This design was run with a modified .lib file in place of the original IHP SG13G2 PDK's. Gate delays, capacitances and power were changed (see the excerpt below), so these are not the results of the original IHP SG13G2. The PDK's .lef, .gds and wire RC files are unchanged.

==> config.mk <==
export PLATFORM = ihp-sg13g2
export DESIGN_NAME = nes_pad_responder
export DESIGN_NICKNAME = d
export VERILOG_FILES = /design/src/rtl/nes_pad_responder.sv
export SDC_FILE = /design/constraint.sdc
export NUM_CORES = 1
export LEC_CHECK = 0
export BUFFER_PORTS_ARGS = -buffer_cell sg13g2_buf_2
export CAP_MARGIN = 20
export CORE_ASPECT_RATIO = 0.8
export CORE_MARGIN = 18
export CORE_UTILIZATION = 50
export DETAILED_ROUTE_END_ITERATION = 7
export LIB_FILES = /design/modified/sg13g2_stdcell_typ_1p20V_25C.lib
export PLACE_DENSITY = 0.73
export SLEW_MARGIN = 10
export SYNTH_ARGS = -nofsm -noshare
export SYNTH_HDL_FRONTEND = slang
export SYNTH_SLANG_ARGS = --single-unit
==> constraint.sdc <==
create_clock -name clk -period 1.8 [get_ports clk]
set_clock_uncertainty 0.1 [all_clocks]
set_input_delay 0.09 -clock clk [delete_from_list [all_inputs] [get_ports clk]]
set_output_delay 0.09 -clock clk [all_outputs]
set_load 0.02 [all_outputs]
==> src/rtl/nes_pad_responder.sv <==
// Device-side NES pad model: answers latch/clock strobes from a console-side
// reader and shifts eight active-low button states out on nes_data.
//
// state    | meaning
// ---------+---------------------------------------------------------------
// ST_IDLE  | after reset, line released, waiting for latch high
// ST_LOAD  | latch high, shift register continuously reloaded from buttons
// ST_SHIFT | latch low, one bit shifted per filtered nes_clk rising edge
// ST_DONE  | all 8 bits shifted, line released, clock edges ignored
module nes_pad_responder #(
  parameter int SYNC_STAGES   = 2,
  parameter int FILTER_CYCLES = 4
) (
  input  logic        clk,
  input  logic        reset,
  input  logic [7:0]  buttons_in,
  input  logic        nes_latch,
  input  logic        nes_clk,
  output logic        nes_data,
  output logic [3:0]  bit_index,
  output logic        read_done,
  output logic [15:0] read_count
);

  typedef enum logic [1:0] {ST_IDLE, ST_LOAD, ST_SHIFT, ST_DONE} state_t;

  // Filter counter terminal value: level flips on the FILTER_CYCLES-th
  // consecutive differing sample.
  localparam logic [3:0] FILT_LAST = 4'(FILTER_CYCLES - 1);

  logic [SYNC_STAGES-1:0] latch_sync_q, clk_sync_q;
  logic                   latch_filt_q, latch_filt_d, clk_filt_q, clk_filt_d;
  logic [3:0]             latch_cnt_q, latch_cnt_d, clk_cnt_q, clk_cnt_d;
  logic                   latch_prev_q, clk_prev_q;
  logic                   latch_rise, latch_fall, clk_rise;

  state_t      state_q, state_d;
  logic [7:0]  sr_q, sr_d;
  logic [3:0]  bit_index_q, bit_index_d;
  logic        read_done_q, read_done_d;
  logic [15:0] read_count_q, read_count_d;
  logic        nes_data_q;

  // Synchronizer chains, stability filters and edge-detect history.
  always_ff @(posedge clk) begin
    if (!reset) begin
      latch_sync_q <= '0;
      clk_sync_q   <= '0;
      latch_filt_q <= 1'b0;
      clk_filt_q   <= 1'b0;
      latch_cnt_q  <= '0;
      clk_cnt_q    <= '0;
      latch_prev_q <= 1'b0;
      clk_prev_q   <= 1'b0;
    end else begin
      latch_sync_q <= {latch_sync_q[SYNC_STAGES-2:0], nes_latch};
      clk_sync_q   <= {clk_sync_q[SYNC_STAGES-2:0], nes_clk};
      latch_filt_q <= latch_filt_d;
      clk_filt_q   <= clk_filt_d;
      latch_cnt_q  <= latch_cnt_d;
      clk_cnt_q    <= clk_cnt_d;
      latch_prev_q <= latch_filt_q;
      clk_prev_q   <= clk_filt_q;
    end
  end

  // Filter next state: any sample matching the current level clears the run.
  always_comb begin
    latch_filt_d = latch_filt_q;
    latch_cnt_d  = '0;
    clk_filt_d   = clk_filt_q;
    clk_cnt_d    = '0;
    if (latch_sync_q[SYNC_STAGES-1] != latch_filt_q) begin
      if (latch_cnt_q == FILT_LAST) latch_filt_d = latch_sync_q[SYNC_STAGES-1];
      else                          latch_cnt_d  = latch_cnt_q + 4'd1;
    end
    if (clk_sync_q[SYNC_STAGES-1] != clk_filt_q) begin
      if (clk_cnt_q == FILT_LAST) clk_filt_d = clk_sync_q[SYNC_STAGES-1];
      else                        clk_cnt_d  = clk_cnt_q + 4'd1;
    end
  end

  assign latch_rise = latch_filt_q & ~latch_prev_q;
  assign latch_fall = ~latch_filt_q & latch_prev_q;
  assign clk_rise   = clk_filt_q & ~clk_prev_q;

  // Pad state, shift register and read bookkeeping registers.
  always_ff @(posedge clk) begin
    if (!reset) begin
      state_q      <= ST_IDLE;
      sr_q         <= 8'hFF;
      bit_index_q  <= '0;
      read_done_q  <= 1'b0;
      read_count_q <= '0;
      nes_data_q   <= 1'b1;
    end else begin
      state_q      <= state_d;
      sr_q         <= sr_d;
      bit_index_q  <= bit_index_d;
      read_done_q  <= read_done_d;
      read_count_q <= read_count_d;
      // Driven from the next shift-register MSB so the line moves in the
      // same cycle the register does.
      nes_data_q   <= sr_d[7];
    end
  end

  // Next-state logic; a latch rising edge outranks a same-cycle clock edge.
  always_comb begin
    state_d      = state_q;
    sr_d         = sr_q;
    bit_index_d  = bit_index_q;
    read_done_d  = 1'b0;
    read_count_d = read_count_q;
    case (state_q)
      ST_IDLE: begin
        sr_d        = 8'hFF;
        bit_index_d = '0;
        if (latch_filt_q) begin
          state_d = ST_LOAD;
          sr_d    = ~buttons_in;
        end
      end
      ST_LOAD: begin
        sr_d        = ~buttons_in;
        bit_index_d = '0;
        if (latch_fall) state_d = ST_SHIFT;
      end
      ST_SHIFT: begin
        if (latch_rise) begin
          state_d     = ST_LOAD;
          sr_d        = ~buttons_in;
          bit_index_d = '0;
        end else if (clk_rise) begin
          sr_d        = {sr_q[6:0], 1'b1};
          bit_index_d = bit_index_q + 4'd1;
          if (bit_index_q == 4'd7) begin
            state_d      = ST_DONE;
            sr_d         = 8'hFF;
            read_done_d  = 1'b1;
            read_count_d = read_count_q + 16'd1;
          end
        end
      end
      ST_DONE: begin
        sr_d = 8'hFF;
        if (latch_rise) begin
          state_d     = ST_LOAD;
          sr_d        = ~buttons_in;
          bit_index_d = '0;
        end
      end
      default: begin
        state_d = ST_IDLE;
        sr_d    = 8'hFF;
      end
    endcase
  end

  assign nes_data   = nes_data_q;
  assign bit_index  = bit_index_q;
  assign read_done  = read_done_q;
  assign read_count = read_count_q;

endmodule

==> ihp-sg13g2_excerpts/config.mk <==
# From ihp-sg13g2/config.mk (excerpt)
# The design's config.mk overrides what is set with ?=.
export DONT_USE_CELLS += \
sg13g2_lgcp_1 \
sg13g2_sighold \
sg13g2_slgcp_1 \
sg13g2_dfrbp_2
export IO_PLACER_V ?= Metal2
export IO_PLACER_H ?= Metal3
export MIN_ROUTING_LAYER    ?= Metal2
export MAX_ROUTING_LAYER    ?= Metal5
==> ihp-sg13g2_excerpts/tech.lef <==
# From ihp-sg13g2/lef/sg13g2_tech.lef (excerpt)
LAYER Metal2
  TYPE ROUTING ;
  DIRECTION VERTICAL ;
  PITCH 0.48 ;
  WIDTH 0.20 ;
END Metal2
LAYER Metal3
  TYPE ROUTING ;
  DIRECTION HORIZONTAL ;
  PITCH 0.42 ;
  WIDTH 0.20 ;
END Metal3
LAYER Metal4
  TYPE ROUTING ;
  DIRECTION VERTICAL ;
  PITCH 0.48 ;
  WIDTH 0.20 ;
END Metal4
LAYER Metal5
  TYPE ROUTING ;
  DIRECTION HORIZONTAL ;
  PITCH 0.42 ;
  WIDTH 0.20 ;
END Metal5
# From ihp-sg13g2/lef/sg13g2_stdcell.lef (excerpt)
SITE CoreSite
  CLASS CORE ;
  SIZE 0.48 BY 3.78 ;
END CoreSite
==> ihp-sg13g2_excerpts/setRC.tcl <==
# From ihp-sg13g2/setRC.tcl (excerpt)
# Resistance in kohm and capacitance in pF, per um of wire. Final timing uses extracted values instead.
set_layer_rc -layer Metal2 -resistance 2.53519E-03 -capacitance 1.69121E-04
set_layer_rc -layer Metal3 -resistance 1.54329E-03 -capacitance 1.82832E-04
set_layer_rc -layer Metal4 -resistance 6.31424E-04 -capacitance 1.66454E-04
set_layer_rc -layer Metal5 -resistance 6.84051E-04 -capacitance 8.57431E-05
set_wire_rc -signal -resistance 2.07259E-03 -capacitance 1.73072E-04
set_wire_rc -clock -resistance 2.48603E-03 -capacitance 1.44812E-04
==> ihp-sg13g2_excerpts/modified/cells.lib <==
/* Modified .lib (not the original IHP SG13G2 values) */
/* Excerpt of the modified library that the flow read. Cells: for some kinds of gate, the type with
   the most total area after synthesis (run 1). It also covers part of the worst setup path after
   synthesis (run 1). Delay tables are given for some arcs of that path, cut to the rows and columns
   near its slews and loads. Of an arc's conditions, only those that set its delay on the path are
   kept. Further tables are examples, with their first few index points only. Everything else is
   left out. */
/* /design/modified/sg13g2_stdcell_typ_1p20V_25C.lib (modified) */
library (sg13g2_stdcell_typ_1p20V_25C) {
  delay_model : table_lookup;
  capacitive_load_unit (1,pf);
  leakage_power_unit : "1pW";
  time_unit : "1ns";
  voltage_unit : "1V";
  nom_voltage : 1.2;
  power_lut_template (POWER_7x7ds1) {
    variable_1 : input_transition_time;
    variable_2 : total_output_net_capacitance;
  }
  lu_table_template (TIMING_DELAY_7x7ds1) {
    variable_1 : input_net_transition;
    variable_2 : total_output_net_capacitance;
  }
  power_lut_template (passive_POWER_7x1ds1) {
    variable_1 : input_transition_time;
  }
  cell (sg13g2_a21oi_1) {
    area : 9.072;
    cell_leakage_power : 65.2519;
    pin (Y) {
      direction : "output";
      function : "!((A1*A2)+B1)";
      timing () {
        related_pin : "A1";
        timing_sense : negative_unate;
        timing_type : combinational;
        cell_rise (TIMING_DELAY_7x7ds1) {
          index_1 ("0.0186, 0.0966");
          index_2 ("0.001, 0.0234, 0.039");
          values ( \
            "0.0501939, 0.191212, 0.287548", \
            "0.0777331, 0.225943, 0.322732" \
          );
        }
      }
    }
    pin (A1) {
      direction : "input";
      capacitance : 0.00367698;
      rise_capacitance : 0.00364282;
      fall_capacitance : 0.00371114;
    }
    pin (A2) {
      direction : "input";
      capacitance : 0.00372038;
      rise_capacitance : 0.0037769;
      fall_capacitance : 0.00366386;
    }
    pin (B1) {
      direction : "input";
      capacitance : 0.00351151;
      rise_capacitance : 0.00359754;
      fall_capacitance : 0.0034255;
    }
  }
  cell (sg13g2_and2_1) {
    area : 9.072;
    cell_leakage_power : 82.566;
    pin (X) {
      direction : "output";
      function : "(A*B)";
      timing () {
        related_pin : "A";
        timing_sense : positive_unate;
        timing_type : combinational;
        cell_rise (TIMING_DELAY_7x7ds1) {
          index_1 ("0.0966, 0.174");
          index_2 ("0.001, 0.0234");
          values ( \
            "0.135912, 0.232178", \
            "0.165063, 0.262469" \
          );
        }
      }
      timing () {
        related_pin : "B";
        timing_sense : positive_unate;
        timing_type : combinational;
        cell_rise (TIMING_DELAY_7x7ds1) {
          index_1 ("0.0186, 0.0966");
          index_2 ("0.001, 0.0234");
          values ( \
            "0.0977929, 0.192796", \
            "0.140459, 0.236551" \
          );
        }
      }
      internal_power () {
        related_pin : "B";
        rise_power (POWER_7x7ds1) {
          index_1 ("0.0186, 0.0966");
          index_2 ("0.001, 0.0234");
          values ( \
            "0.00882037, 0.00927466", \
            "0.00854209, 0.00894876" \
          );
        }
      }
    }
    pin (A) {
      direction : "input";
      capacitance : 0.00294937;
      rise_capacitance : 0.00295147;
      fall_capacitance : 0.00294726;
    }
    pin (B) {
      direction : "input";
      capacitance : 0.0029419;
      rise_capacitance : 0.00300382;
      fall_capacitance : 0.00287998;
    }
  }
  cell (sg13g2_buf_1) {
    area : 7.2576;
    cell_leakage_power : 70.6029;
    pin (X) {
      direction : "output";
      function : "A";
      timing () {
        related_pin : "A";
        timing_sense : positive_unate;
        timing_type : combinational;
        cell_fall (TIMING_DELAY_7x7ds1) {
          index_1 ("0.0186, 0.0966, 0.174");
          index_2 ("0.001, 0.0234, 0.039, 0.0648, 0.108");
          values ( \
            "0.0432126, 0.0884706, 0.117075, 0.164138, 0.24284", \
            "0.0700947, 0.116552, 0.14521, 0.19231, 0.271022", \
            "0.0864452, 0.13404, 0.162788, 0.210014, 0.288694" \
          );
        }
      }
    }
    pin (A) {
      direction : "input";
      capacitance : 0.00337245;
      rise_capacitance : 0.00341617;
      fall_capacitance : 0.00332873;
    }
  }
  cell (sg13g2_dfrbpq_1) {
    area : 48.9888;
    cell_leakage_power : 423.728;
    pin (Q) {
      direction : "output";
      function : "IQ";
      timing () {
        related_pin : "CLK";
        timing_sense : non_unate;
        timing_type : rising_edge;
        cell_rise (TIMING_DELAY_7x7ds1) {
          index_1 ("0.0186, 0.0966");
          index_2 ("0.0234, 0.039");
          values ( \
            "0.261436, 0.312549", \
            "0.306448, 0.357698" \
          );
        }
      }
    }
    pin (CLK) {
      direction : "input";
      capacitance : 0.00315744;
      rise_capacitance : 0.00338506;
      fall_capacitance : 0.00289187;
      internal_power () {
        rise_power (passive_POWER_7x1ds1) {
          index_1 ("0.0186, 0.0966");
          values ( \
            "0.0104945, 0.0101275" \
          );
        }
      }
    }
    pin (D) {
      direction : "input";
      capacitance : 0.00161837;
      rise_capacitance : 0.00160686;
      fall_capacitance : 0.00162988;
    }
    pin (RESET_B) {
      direction : "input";
      capacitance : 0.00579879;
      rise_capacitance : 0.00581011;
      fall_capacitance : 0.00578935;
    }
    ff (IQ,IQN) {
      clear : "RESET_B'";
      clocked_on : "CLK";
      next_state : "D";
    }
  }
  cell (sg13g2_inv_1) {
    area : 5.4432;
    cell_leakage_power : 49.1425;
    pin (Y) {
      direction : "output";
      function : "!(A)";
      timing () {
        related_pin : "A";
        timing_sense : negative_unate;
        timing_type : combinational;
        cell_rise (TIMING_DELAY_7x7ds1) {
          index_1 ("0.0186, 0.0966");
          index_2 ("0.001, 0.0234");
          values ( \
            "0.0168631, 0.0696155", \
            "0.0326634, 0.104451" \
          );
        }
      }
    }
    pin (A) {
      direction : "input";
      capacitance : 0.0029248;
      rise_capacitance : 0.00297758;
      fall_capacitance : 0.00287202;
    }
  }
  cell (sg13g2_mux2_1) {
    area : 18.144;
    cell_leakage_power : 182.291;
    pin (X) {
      direction : "output";
      function : "(!S*A0)+(S*A1)";
      timing () {
        related_pin : "A0";
        timing_sense : positive_unate;
        timing_type : combinational;
        cell_rise (TIMING_DELAY_7x7ds1) {
          index_1 ("0.0186, 0.0966, 0.174");
          index_2 ("0.001, 0.0234");
          values ( \
            "0.101869, 0.192928", \
            "0.147661, 0.239148", \
            "0.178822, 0.271461" \
          );
        }
      }
    }
    pin (A0) {
      direction : "input";
      capacitance : 0.00280836;
      rise_capacitance : 0.00285124;
      fall_capacitance : 0.00276546;
    }
    pin (A1) {
      direction : "input";
      capacitance : 0.00291346;
      rise_capacitance : 0.00295617;
      fall_capacitance : 0.00287074;
    }
    pin (S) {
      direction : "input";
      capacitance : 0.00510081;
      rise_capacitance : 0.00514756;
      fall_capacitance : 0.00505407;
    }
  }
  cell (sg13g2_nand2_1) {
    area : 7.2576;
    cell_leakage_power : 55.247;
    pin (Y) {
      direction : "output";
      function : "!(A*B)";
    }
    pin (A) {
      direction : "input";
      capacitance : 0.00308795;
      rise_capacitance : 0.00313257;
      fall_capacitance : 0.00304332;
    }
    pin (B) {
      direction : "input";
      capacitance : 0.00318659;
      rise_capacitance : 0.00331275;
      fall_capacitance : 0.00306041;
    }
  }
  cell (sg13g2_nand4_1) {
    area : 10.8864;
    pin (Y) {
      direction : "output";
      function : "!(A*B*C*D)";
      timing () {
        related_pin : "B";
        timing_sense : negative_unate;
        timing_type : combinational;
        cell_fall (TIMING_DELAY_7x7ds1) {
          index_1 ("0.0186, 0.0966, 0.174");
          index_2 ("0.001, 0.0234");
          values ( \
            "0.107547, 0.376289", \
            "0.146628, 0.42465", \
            "0.174459, 0.470508" \
          );
        }
      }
    }
    pin (A) {
      direction : "input";
      capacitance : 0.003072;
      rise_capacitance : 0.00310564;
      fall_capacitance : 0.00303835;
    }
    pin (B) {
      direction : "input";
      capacitance : 0.00322106;
      rise_capacitance : 0.00332447;
      fall_capacitance : 0.00311765;
    }
    pin (C) {
      direction : "input";
      capacitance : 0.0032411;
      rise_capacitance : 0.00335811;
      fall_capacitance : 0.0031241;
    }
    pin (D) {
      direction : "input";
      capacitance : 0.00320929;
      rise_capacitance : 0.00333976;
      fall_capacitance : 0.00307884;
    }
  }
  cell (sg13g2_nor2_1) {
    area : 7.2576;
    cell_leakage_power : 52.2418;
    pin (Y) {
      direction : "output";
      function : "!(A+B)";
    }
    pin (A) {
      direction : "input";
      capacitance : 0.00304068;
      rise_capacitance : 0.00301218;
      fall_capacitance : 0.00306918;
    }
    pin (B) {
      direction : "input";
      capacitance : 0.00291906;
      rise_capacitance : 0.00299277;
      fall_capacitance : 0.00284534;
    }
  }
  cell (sg13g2_nor4_2) {
    area : 21.7728;
    pin (Y) {
      direction : "output";
      function : "!(A+B+C+D)";
      timing () {
        related_pin : "B";
        timing_sense : negative_unate;
        timing_type : combinational;
        cell_rise (TIMING_DELAY_7x7ds1) {
          index_1 ("0.0186, 0.0966, 0.174");
          index_2 ("0.001, 0.0468");
          values ( \
            "0.0861856, 0.308779", \
            "0.106735, 0.330405", \
            "0.12011, 0.347605" \
          );
        }
      }
    }
    pin (A) {
      direction : "input";
      capacitance : 0.00575888;
      rise_capacitance : 0.00569235;
      fall_capacitance : 0.0058254;
    }
    pin (B) {
      direction : "input";
      capacitance : 0.00571716;
      rise_capacitance : 0.00569981;
      fall_capacitance : 0.0057345;
    }
    pin (C) {
      direction : "input";
      capacitance : 0.00567206;
      rise_capacitance : 0.00570015;
      fall_capacitance : 0.00564397;
    }
    pin (D) {
      direction : "input";
      capacitance : 0.00553397;
      rise_capacitance : 0.00571868;
      fall_capacitance : 0.00534926;
    }
  }
  cell (sg13g2_o21ai_1) {
    area : 9.072;
    cell_leakage_power : 82.316;
    pin (Y) {
      direction : "output";
      function : "!((A1+A2)*B1)";
      timing () {
        related_pin : "A1";
        timing_sense : negative_unate;
        timing_type : combinational;
        cell_rise (TIMING_DELAY_7x7ds1) {
          index_1 ("0.0186, 0.0966, 0.174");
          index_2 ("0.001, 0.0234, 0.039");
          values ( \
            "0.0782046, 0.261644, 0.387251", \
            "0.111558, 0.299557, 0.425496", \
            "0.133244, 0.332005, 0.458405" \
          );
        }
      }
    }
    pin (A1) {
      direction : "input";
      capacitance : 0.00397843;
      rise_capacitance : 0.00408773;
      fall_capacitance : 0.00386913;
    }
    pin (A2) {
      direction : "input";
      capacitance : 0.00394191;
      rise_capacitance : 0.0041625;
      fall_capacitance : 0.00372132;
    }
    pin (B1) {
      direction : "input";
      capacitance : 0.00378736;
      rise_capacitance : 0.00389355;
      fall_capacitance : 0.00368118;
    }
  }
  cell (sg13g2_or2_1) {
    area : 9.072;
    cell_leakage_power : 71.2349;
    pin (X) {
      direction : "output";
      function : "(A+B)";
      timing () {
        related_pin : "A";
        timing_sense : positive_unate;
        timing_type : combinational;
        cell_rise (TIMING_DELAY_7x7ds1) {
          index_1 ("0.0186, 0.0966, 0.174");
          index_2 ("0.001, 0.0234, 0.039");
          values ( \
            "0.0597487, 0.129681, 0.17572", \
            "0.0991422, 0.16963, 0.215725", \
            "0.124547, 0.195956, 0.242008" \
          );
        }
      }
    }
    pin (A) {
      direction : "input";
      capacitance : 0.00338219;
      rise_capacitance : 0.00336924;
      fall_capacitance : 0.00339512;
    }
    pin (B) {
      direction : "input";
      capacitance : 0.00314705;
      rise_capacitance : 0.00321808;
      fall_capacitance : 0.00307602;
    }
  }
  cell (sg13g2_tiehi) {
    area : 7.2576;
    cell_leakage_power : 42.3883;
    pin (L_HI) {
      direction : "output";
      function : "1";
    }
  }
  cell (sg13g2_xor2_1) {
    area : 14.5152;
    cell_leakage_power : 123.827;
    pin (X) {
      direction : "output";
      function : "(A^B)";
      timing () {
        related_pin : "B";
        timing_sense : positive_unate;
        timing_type : combinational;
        when : "!A";
        cell_rise (TIMING_DELAY_7x7ds1) {
          index_1 ("0.0966, 0.174, 0.3294");
          index_2 ("0.001, 0.0234");
          values ( \
            "0.104052, 0.232099", \
            "0.124919, 0.25304", \
            "0.155726, 0.284162" \
          );
        }
      }
      internal_power () {
        related_pin : "B";
        rise_power (POWER_7x7ds1) {
          index_1 ("0.0186, 0.0966, 0.174");
          index_2 ("0.001, 0.0234");
          values ( \
            "0.008609, 0.00810173", \
            "0.00776473, 0.00769747", \
            "0.00757616, 0.00760182" \
          );
        }
      }
    }
    pin (A) {
      direction : "input";
      capacitance : 0.00833064;
      rise_capacitance : 0.00842979;
      fall_capacitance : 0.00823148;
    }
    pin (B) {
      direction : "input";
      capacitance : 0.00744663;
      rise_capacitance : 0.00756432;
      fall_capacitance : 0.00732895;
    }
  }
}
The following results are with the modified .lib, not the original.
Cells and area after synthesis (run 1), for the excerpt's cell types --
Instances and area:
- dfrbpq_1 | number 47, total area 2302.5 µm²
- and2_1 | number 27, total area 244.9 µm²
- xor2_1 | number 16, total area 232.2 µm²
- nor2_1 | number 24, total area 174.2 µm²
- nand2_1 | number 16, total area 116.1 µm²
- nor4_2 | number 5, total area 108.9 µm²
- o21ai_1 | number 12, total area 108.9 µm²
- a21oi_1 | number 11, total area 99.8 µm²
- inv_1 | number 17, total area 92.5 µm²
- buf_1 | number 8, total area 58.1 µm²
- mux2_1 | number 2, total area 36.3 µm²
- nand4_1 | number 3, total area 32.7 µm²
- or2_1 | number 1, total area 9.1 µm²
- tiehi | number 1, total area 7.3 µm²
- types not in the excerpt (11) | number 54, total area 589.4 µm²
- total | number 244, total area 4212.7 µm²

Worst setup path after synthesis (run 1), arc by arc --
No wires, ideal clock.
Start of the path: path type flip-flop to flip-flop, clock arrival at the launching flip-flop 0.0000 ns
Arcs:
- dfrbpq_1 | pins CLK->Q, transitions rise->rise, input slew 0.0000 ns, fanout 4, load capacitance 0.0343 pF, arc delay 0.2863 ns, output arrival 0.2863 ns
- and2_1 | pins A->X, transitions rise->rise, input slew 0.1731 ns, fanout 3, load capacitance 0.0100 pF, arc delay 0.2039 ns, output arrival 0.4903 ns
- nand4_1 | pins B->Y, transitions rise->fall, input slew 0.0797 ns, fanout 1, load capacitance 0.0033 pF, arc delay 0.1668 ns, output arrival 0.6571 ns
- buf_1 | pins A->X, transitions fall->fall, input slew 0.1247 ns, fanout 10, load capacitance 0.0416 pF, arc delay 0.1564 ns, output arrival 0.8135 ns
- buf_1 | pins A->X, transitions fall->fall, input slew 0.1106 ns, fanout 10, load capacitance 0.0334 pF, arc delay 0.1381 ns, output arrival 0.9516 ns
- nor4_2 | pins B->Y, transitions fall->rise, input slew 0.0904 ns, fanout 1, load capacitance 0.0076 pF, arc delay 0.1372 ns, output arrival 1.0888 ns
- xor2_1 | pins B->X, transitions rise->rise, input slew 0.1070 ns, fanout 1, load capacitance 0.0030 pF, arc delay 0.1183 ns, output arrival 1.2071 ns
- and2_1 | pins B->X, transitions rise->rise, input slew 0.0670 ns, fanout 1, load capacitance 0.0016 pF, arc delay 0.1269 ns, output arrival 1.3340 ns
End of the path: data arrival time 1.3340 ns, required time 1.5585 ns, slack 0.2245 ns

The following results are with the modified .lib, not the original.
==> impl_metrics.yaml, run 1 <==
routing:
  wl_metal4_um: 117
  drt-total-wl_mm: 6.30
  wl_per_cell_um: 18.3
  wl_metal2_mm: 3.51
  vias_per_cell: 5.06
  first_pass_iters: 4
  num_vias: 1740
  antenna_left: 0
  drc: 0
  wl_metal3_mm: 2.67
  drtIter0Drc: 59
worst_setup_path:
  ff2ff_setup_slack_ns: 0.17
  crit_type: "register to register"
  rr_worst_depth: 7
  cpPeakStageDelay_ns: 0.27
  critical_path.max_fanout: 8
  arrival_ns: 1.60
  critical_path_required_ns: 1.76
  cp-end-kind: "register"
  slowest_stage: "dfrbpq_1"
  r2r_end: "read_count[6]$_SDFFE_PN0P_"
  r2r_start: "bit_index[0]$_SDFFE_PN0P_"
  path_cells: "and2_1 > nand4_1 > buf_1 > buf_1 > nor4_1 > xor2_1 > and2_1"
  startpoint_type: "register"
timing:
  drv_fanout: 0
  period_minus_slack_ns: 1.63
  slew_viol_final: 0
  max_freq_mhz: 612
  worst_pin_slew_ns: 0.556
  setup_violations: 0
  slew_headroom_pct: 77.8
  rsz0062_at_grt: "false"
  period_share_pct: 90.8
  fin_ws_ns: 0.165
  hold_violations: 0
  finalSetupTns_ns: 0
clocking:
  ctsHtreeMaxLevel: 3
  root_buffer: "buf_4"
  cts_tree: "built"
  clock_latency_ns: 0.20
  clkTransAtPathRegs_ns: 0.04
  clk_path_buf_depth: 2
  numCtsBuffers: 9
  cts.sinks: 47
  cts_setup_buffers: 0
synthesis:
  synthesis.area_sq_um: 4210
  synth_cells: 244
  ys_warn_count: 1
  ys_seq_area_share_pct: 54.7
  syn_avg_cell_area_sq_um: 17.3
  ys_ff_latch: 47
  synth_area_leaders: "dfrbpq_1, and2_1, xor2_1"
  yosys.area.top_type: "dfrbpq_1"
  ys_types: 25
  synth_top_area_share_pct: 54.7
floorplanning:
  die_y_um: 118
  start_util_pct: 51.9
  ios: 34
  row_count: 21
  taps: 0
  fp.coreArea_sq_um: 8120
  die-area_sq_um: 16400
  dieWidth_um: 139
place:
  dp_hpwl_mm: 4.84
  portBuffers: 33
  globalplace.congestion: 0.462
  post-place-cells: 331
  pre_cts_slack_ns: 0.175
  placed_area_sq_um: 4900
power:
  powerDensity_nw_per_um2: 351
  p_leak_nw: 154
  power.total_w: 0.00178
  irDropWorstVdd_uv: 5550
grt:
  antenna_found_initial: 0
  grt_pass1_vias: 1787
  grt-ovfl-total: 0
  grt_start_max_net_pins: 9
  grt_usage_pct: 5.60
  grt_pass1_wl_mm: 10.3
status:
  status: "completed"
finish:
  nets: 357
  mostFrequentLayoutCells: "dfrbpq_1, tiehi, buf_2"
  drive_gt1_share_pct: 14.0
  antenna_cells: 0
  final-seq-area_sq_um: 2300
  fill_cells: 422
  design_area_sq_um: 5080
  area_delta_synth_final_pct: 20.7
  finalNonFillerCells: 344
  multi_input_area_sq_um: 1740
worst_hold_path:
  min_to: "sr_q[0]$_SDFFE_PN1P_"
  hold_start: "buttons_in[0]"
  worstHoldPathType: "input pin to register"
  hold_depth: 3
job:
  drv_cap: 0
## worst max-delay path, delay by kind of cell (launching register included)
kind,cells,cell delay (ns)
and+or+nand+nor,4,0.71
buffers and inverters,2,0.27
DFF,1,0.27
xor gates and xnor gates,1,0.14
## kinds of logic (layout without fill, tap and decap cells)
logic type      after synthesis  count (layout)  share of synthesized area [%]
compound gates               32              32                           7.36
xor+xnor                     25              25                           8.61
buf+inv                      26              80                           3.92
flops                        47              47                           54.7
mux                           2               2                          0.861
other cells                   1              47                          0.172
simple gates                111             111                           24.4
## area by class of cell
cell class	instances	area share, %
tie	47	6.71
inverter	17	1.82
multi-input combinational	170	34.2
timing repair buffer	53	9.28
clock buffer	10	2.71
sequential	47	45.3
## Yosys cell counts
master,count
dfrbpq_1,47
and2_1,27
nor2_1,24
inv_1,17
nand2_1,16
xor2_1,16
nor3_1,15
o21ai_1,12
a21oi_1,11
xnor2_1,9
a22oi_1,8
buf_1,8
nand3_1,8
nor4_1,5
nor4_2,5
nand4_1,3
and4_1,2
mux2_1,2
nand2b_1,2
nor2b_1,2
a221oi_1,1
buf_4,1
nand2b_2,1
or2_1,1
tiehi,1
## where the power goes
group,total (W),internal [W],switching (W)
clock,0.000419,0.000174,0.000246
sequential,0.00132,0.00132,0.00000203
combinational,0.0000423,0.0000147,0.0000276
total,0.00178,0.00151,0.000275
## sequential cells by signal, summed over array words and instances (netlist names), 2 cells and up
| register | cells |
|---|---|
| read_count | 16 |
| clk_cnt_q | 4 |
| latch_cnt_q | 4 |
| bit_index | 4 |
| sr_q | 8 |
| state_q | 2 |
| latch_sync_q | 2 |
| clk_sync_q | 2 |
## timing repair
item	CTS	global route
resized for setup	0	0
hold endpoints to repair	3	0
hold buffers	3	0
## metrics by stage
step	hold slack [ns]	utilization [%]
floorplan	0.0962	-
finish	0.0608	62.6
global placement	0.170	60.3
detailed placement	0.175	60.3
CTS	0.0486	62.6
global route	0.0569	62.6
## layer usage
metal | up-vias | part of all wire (%) | global-route usage (%)
Metal2 | 706 | 56 | 14.6
Metal3 | 24 | 42 | 8.61
Metal1 | 1010 | - | -
Metal5 | - | 0 | 0
Metal4 | 0 | 1.9 | 0
## worst max-delay path by stage
| stage | startpoint | end | slack, ns | cells after the start |
|---|---|---|---|---|
| final | bit_index[0]$_SDFFE_PN0P_ | read_count[6]$_SDFFE_PN0P_ | 0.17 | 7 |
| after detailed placement | bit_index[0]$_SDFFE_PN0P_ | read_count[6]$_SDFFE_PN0P_ | 0.18 | 7 |
| after global routing | bit_index[0]$_SDFFE_PN0P_ | read_count[3]$_SDFFE_PN0P_ | 0.002 | 7 |
| after floorplan | bit_index[0]$_SDFFE_PN0P_ | read_count[8]$_SDFFE_PN0P_ | 0.22 | 7 |
| after global placement | bit_index[0]$_SDFFE_PN0P_ | read_count[6]$_SDFFE_PN0P_ | 0.22 | 7 |
| after CTS | bit_index[0]$_SDFFE_PN0P_ | read_count[6]$_SDFFE_PN0P_ | 0.15 | 7 |
(Power assumes the default switching activity.)
==> run 2, diff against run 1 <==
- CTS_BUF_LIST: not set -> sg13g2_buf_8
The following results are with the modified .lib, not the original.
==> impl_metrics.yaml, run 2 (same netlist as run 1, synthesis figures left out) <==
grt:
  grt_start_max_net_pins: 9
  grt-ovfl-total: 0
  grt_pass1_wl_mm: 10.2
  antenna_found_initial: 0
  grt_usage_pct: 5.55
  grt_pass1_vias: 1767
routing:
  antenna_left: 0
  drc: 0
  wl_per_cell_um: 18.3
  drt-total-wl_mm: 6.26
  num_vias: 1723
  drtIter0Drc: 45
  first_pass_iters: 4
  vias_per_cell: 5.04
power:
  powerDensity_nw_per_um2: 389
  power.total_w: 0.00200
  irDropWorstVdd_uv: 6560
  p_leak_nw: 153
floorplanning:
  dieWidth_um: 139
  row_count: 21
  die_y_um: 118
  die-area_sq_um: 16400
  fp.coreArea_sq_um: 8120
  ios: 34
  taps: 0
  start_util_pct: 51.9
worst_setup_path:
  arrival_ns: 1.54
  r2r_end: "read_count[6]$_SDFFE_PN0P_"
  r2r_start: "bit_index[0]$_SDFFE_PN0P_"
  rr_worst_depth: 7
  cp-end-kind: "register"
  crit_type: "register to register"
  critical_path_required_ns: 1.72
  critical_path.max_fanout: 8
  ff2ff_setup_slack_ns: 0.17
  startpoint_type: "register"
timing:
  slew_viol_final: 0
  setup_violations: 0
  drv_fanout: 0
  period_share_pct: 90.3
  slew_headroom_pct: 78.5
  finalSetupTns_ns: 0
  period_minus_slack_ns: 1.63
  worst_pin_slew_ns: 0.538
  max_freq_mhz: 615
  rsz0062_at_grt: "false"
  hold_violations: 0
finish:
  area_delta_synth_final_pct: 21.8
  fill_cells: 419
  largest_reg_flops: 16
  mostFrequentLayoutCells: "dfrbpq_1, tiehi, buf_2"
  drive_gt1_share_pct: 14.0
  antenna_cells: 0
  design_area_sq_um: 5130
  finalNonFillerCells: 342
  nets: 355
clocking:
  cts.sinks: 47
  ctsHtreeMaxLevel: 3
  clock_latency_ns: 0.15
  cts_resized: 0
  root_buffer: "buf_8"
  numCtsBuffers: 9
  clk_path_buf_depth: 2
  clkTransAtPathRegs_ns: 0.03
  cts_tree: "built"
status:
  status: "completed"
worst_hold_path:
  min_to: "latch_sync_q[0]$_SDFF_PN0_"
  worstHoldPathType: "input pin to register"
  hold_start: "nes_latch"
  hold_depth: 2
place:
  post-place-cells: 331
  placed_area_sq_um: 4900
  portBuffers: 33
  globalplace.congestion: 0.462
  dp_hpwl_mm: 4.84
job:
  drv_cap: 0
## run 2: cell count changes in the layout (fill, tap and decap cells not counted), sizes merged
cell / delta
dlygate4sd3: -2
buf: -1
inv: +1
## run 2: what timing repair did
item                      in CTS  in global routing
hold buffers                   0                  1
setup buffers                  0                  0
hold endpoints to repair       0                  1
## run 2: worst max-delay path by stage
stage	startpoint	to	cells past startpoint
after global placement	bit_index[0]$_SDFFE_PN0P_	read_count[6]$_SDFFE_PN0P_	7
after CTS	bit_index[0]$_SDFFE_PN0P_	read_count[6]$_SDFFE_PN0P_	7
after global routing	bit_index[0]$_SDFFE_PN0P_	read_count[3]$_SDFFE_PN0P_	7
after detailed placement	bit_index[0]$_SDFFE_PN0P_	read_count[6]$_SDFFE_PN0P_	7
after floorplan	bit_index[0]$_SDFFE_PN0P_	read_count[8]$_SDFFE_PN0P_	7
final	bit_index[0]$_SDFFE_PN0P_	read_count[6]$_SDFFE_PN0P_	7
## run 2: routing by layer
layer	routed length, um	global-route usage, %	vias up	part of all wire, %
Metal1	-	-	1006	-
Metal2	3530	14.3	709	56
Metal5	0	0	-	0
Metal4	39	0	0	0.62
Metal3	2700	8.65	8	43
## run 2: metrics by stage
stage               util (%)  hold WS [ns]  worst slack, ns
global placement        60.3         0.170            0.225
floorplan                  -        0.0962            0.225
CTS                     63.0      0.000254            0.160
finish                  63.2        0.0122            0.175
global route            63.2       0.00441           0.0166
detailed placement      60.3         0.175            0.175
## run 2: worst max-delay path, stage by stage, from the launching register on
cell and delay (ns):
dfrbpq_1 0.26, and2_1 0.20, nand4_1 0.20, buf_1 0.13, buf_1 0.14, nor4_1 0.19
xor2_1 0.14, and2_1 0.13
## run 2: power by group
group	internal (W)	switching, W
Combinational	0.0000126	0.0000270
Clock	0.000336	0.000292
Sequential	0.00133	0.00000200
Total	0.00167	0.000321
## run 2: layout make-up
cell class	instances	area (sq um)	area share, %
flip-flops and latches	47	2300	44.9
multi-input cells	170	1740	33.9
repair buffers	51	439	8.56
tie cells	47	341	6.65
clock buffers	9	212	4.14
inverters	17	92.5	1.80
clock inverters	1	5.44	0.106
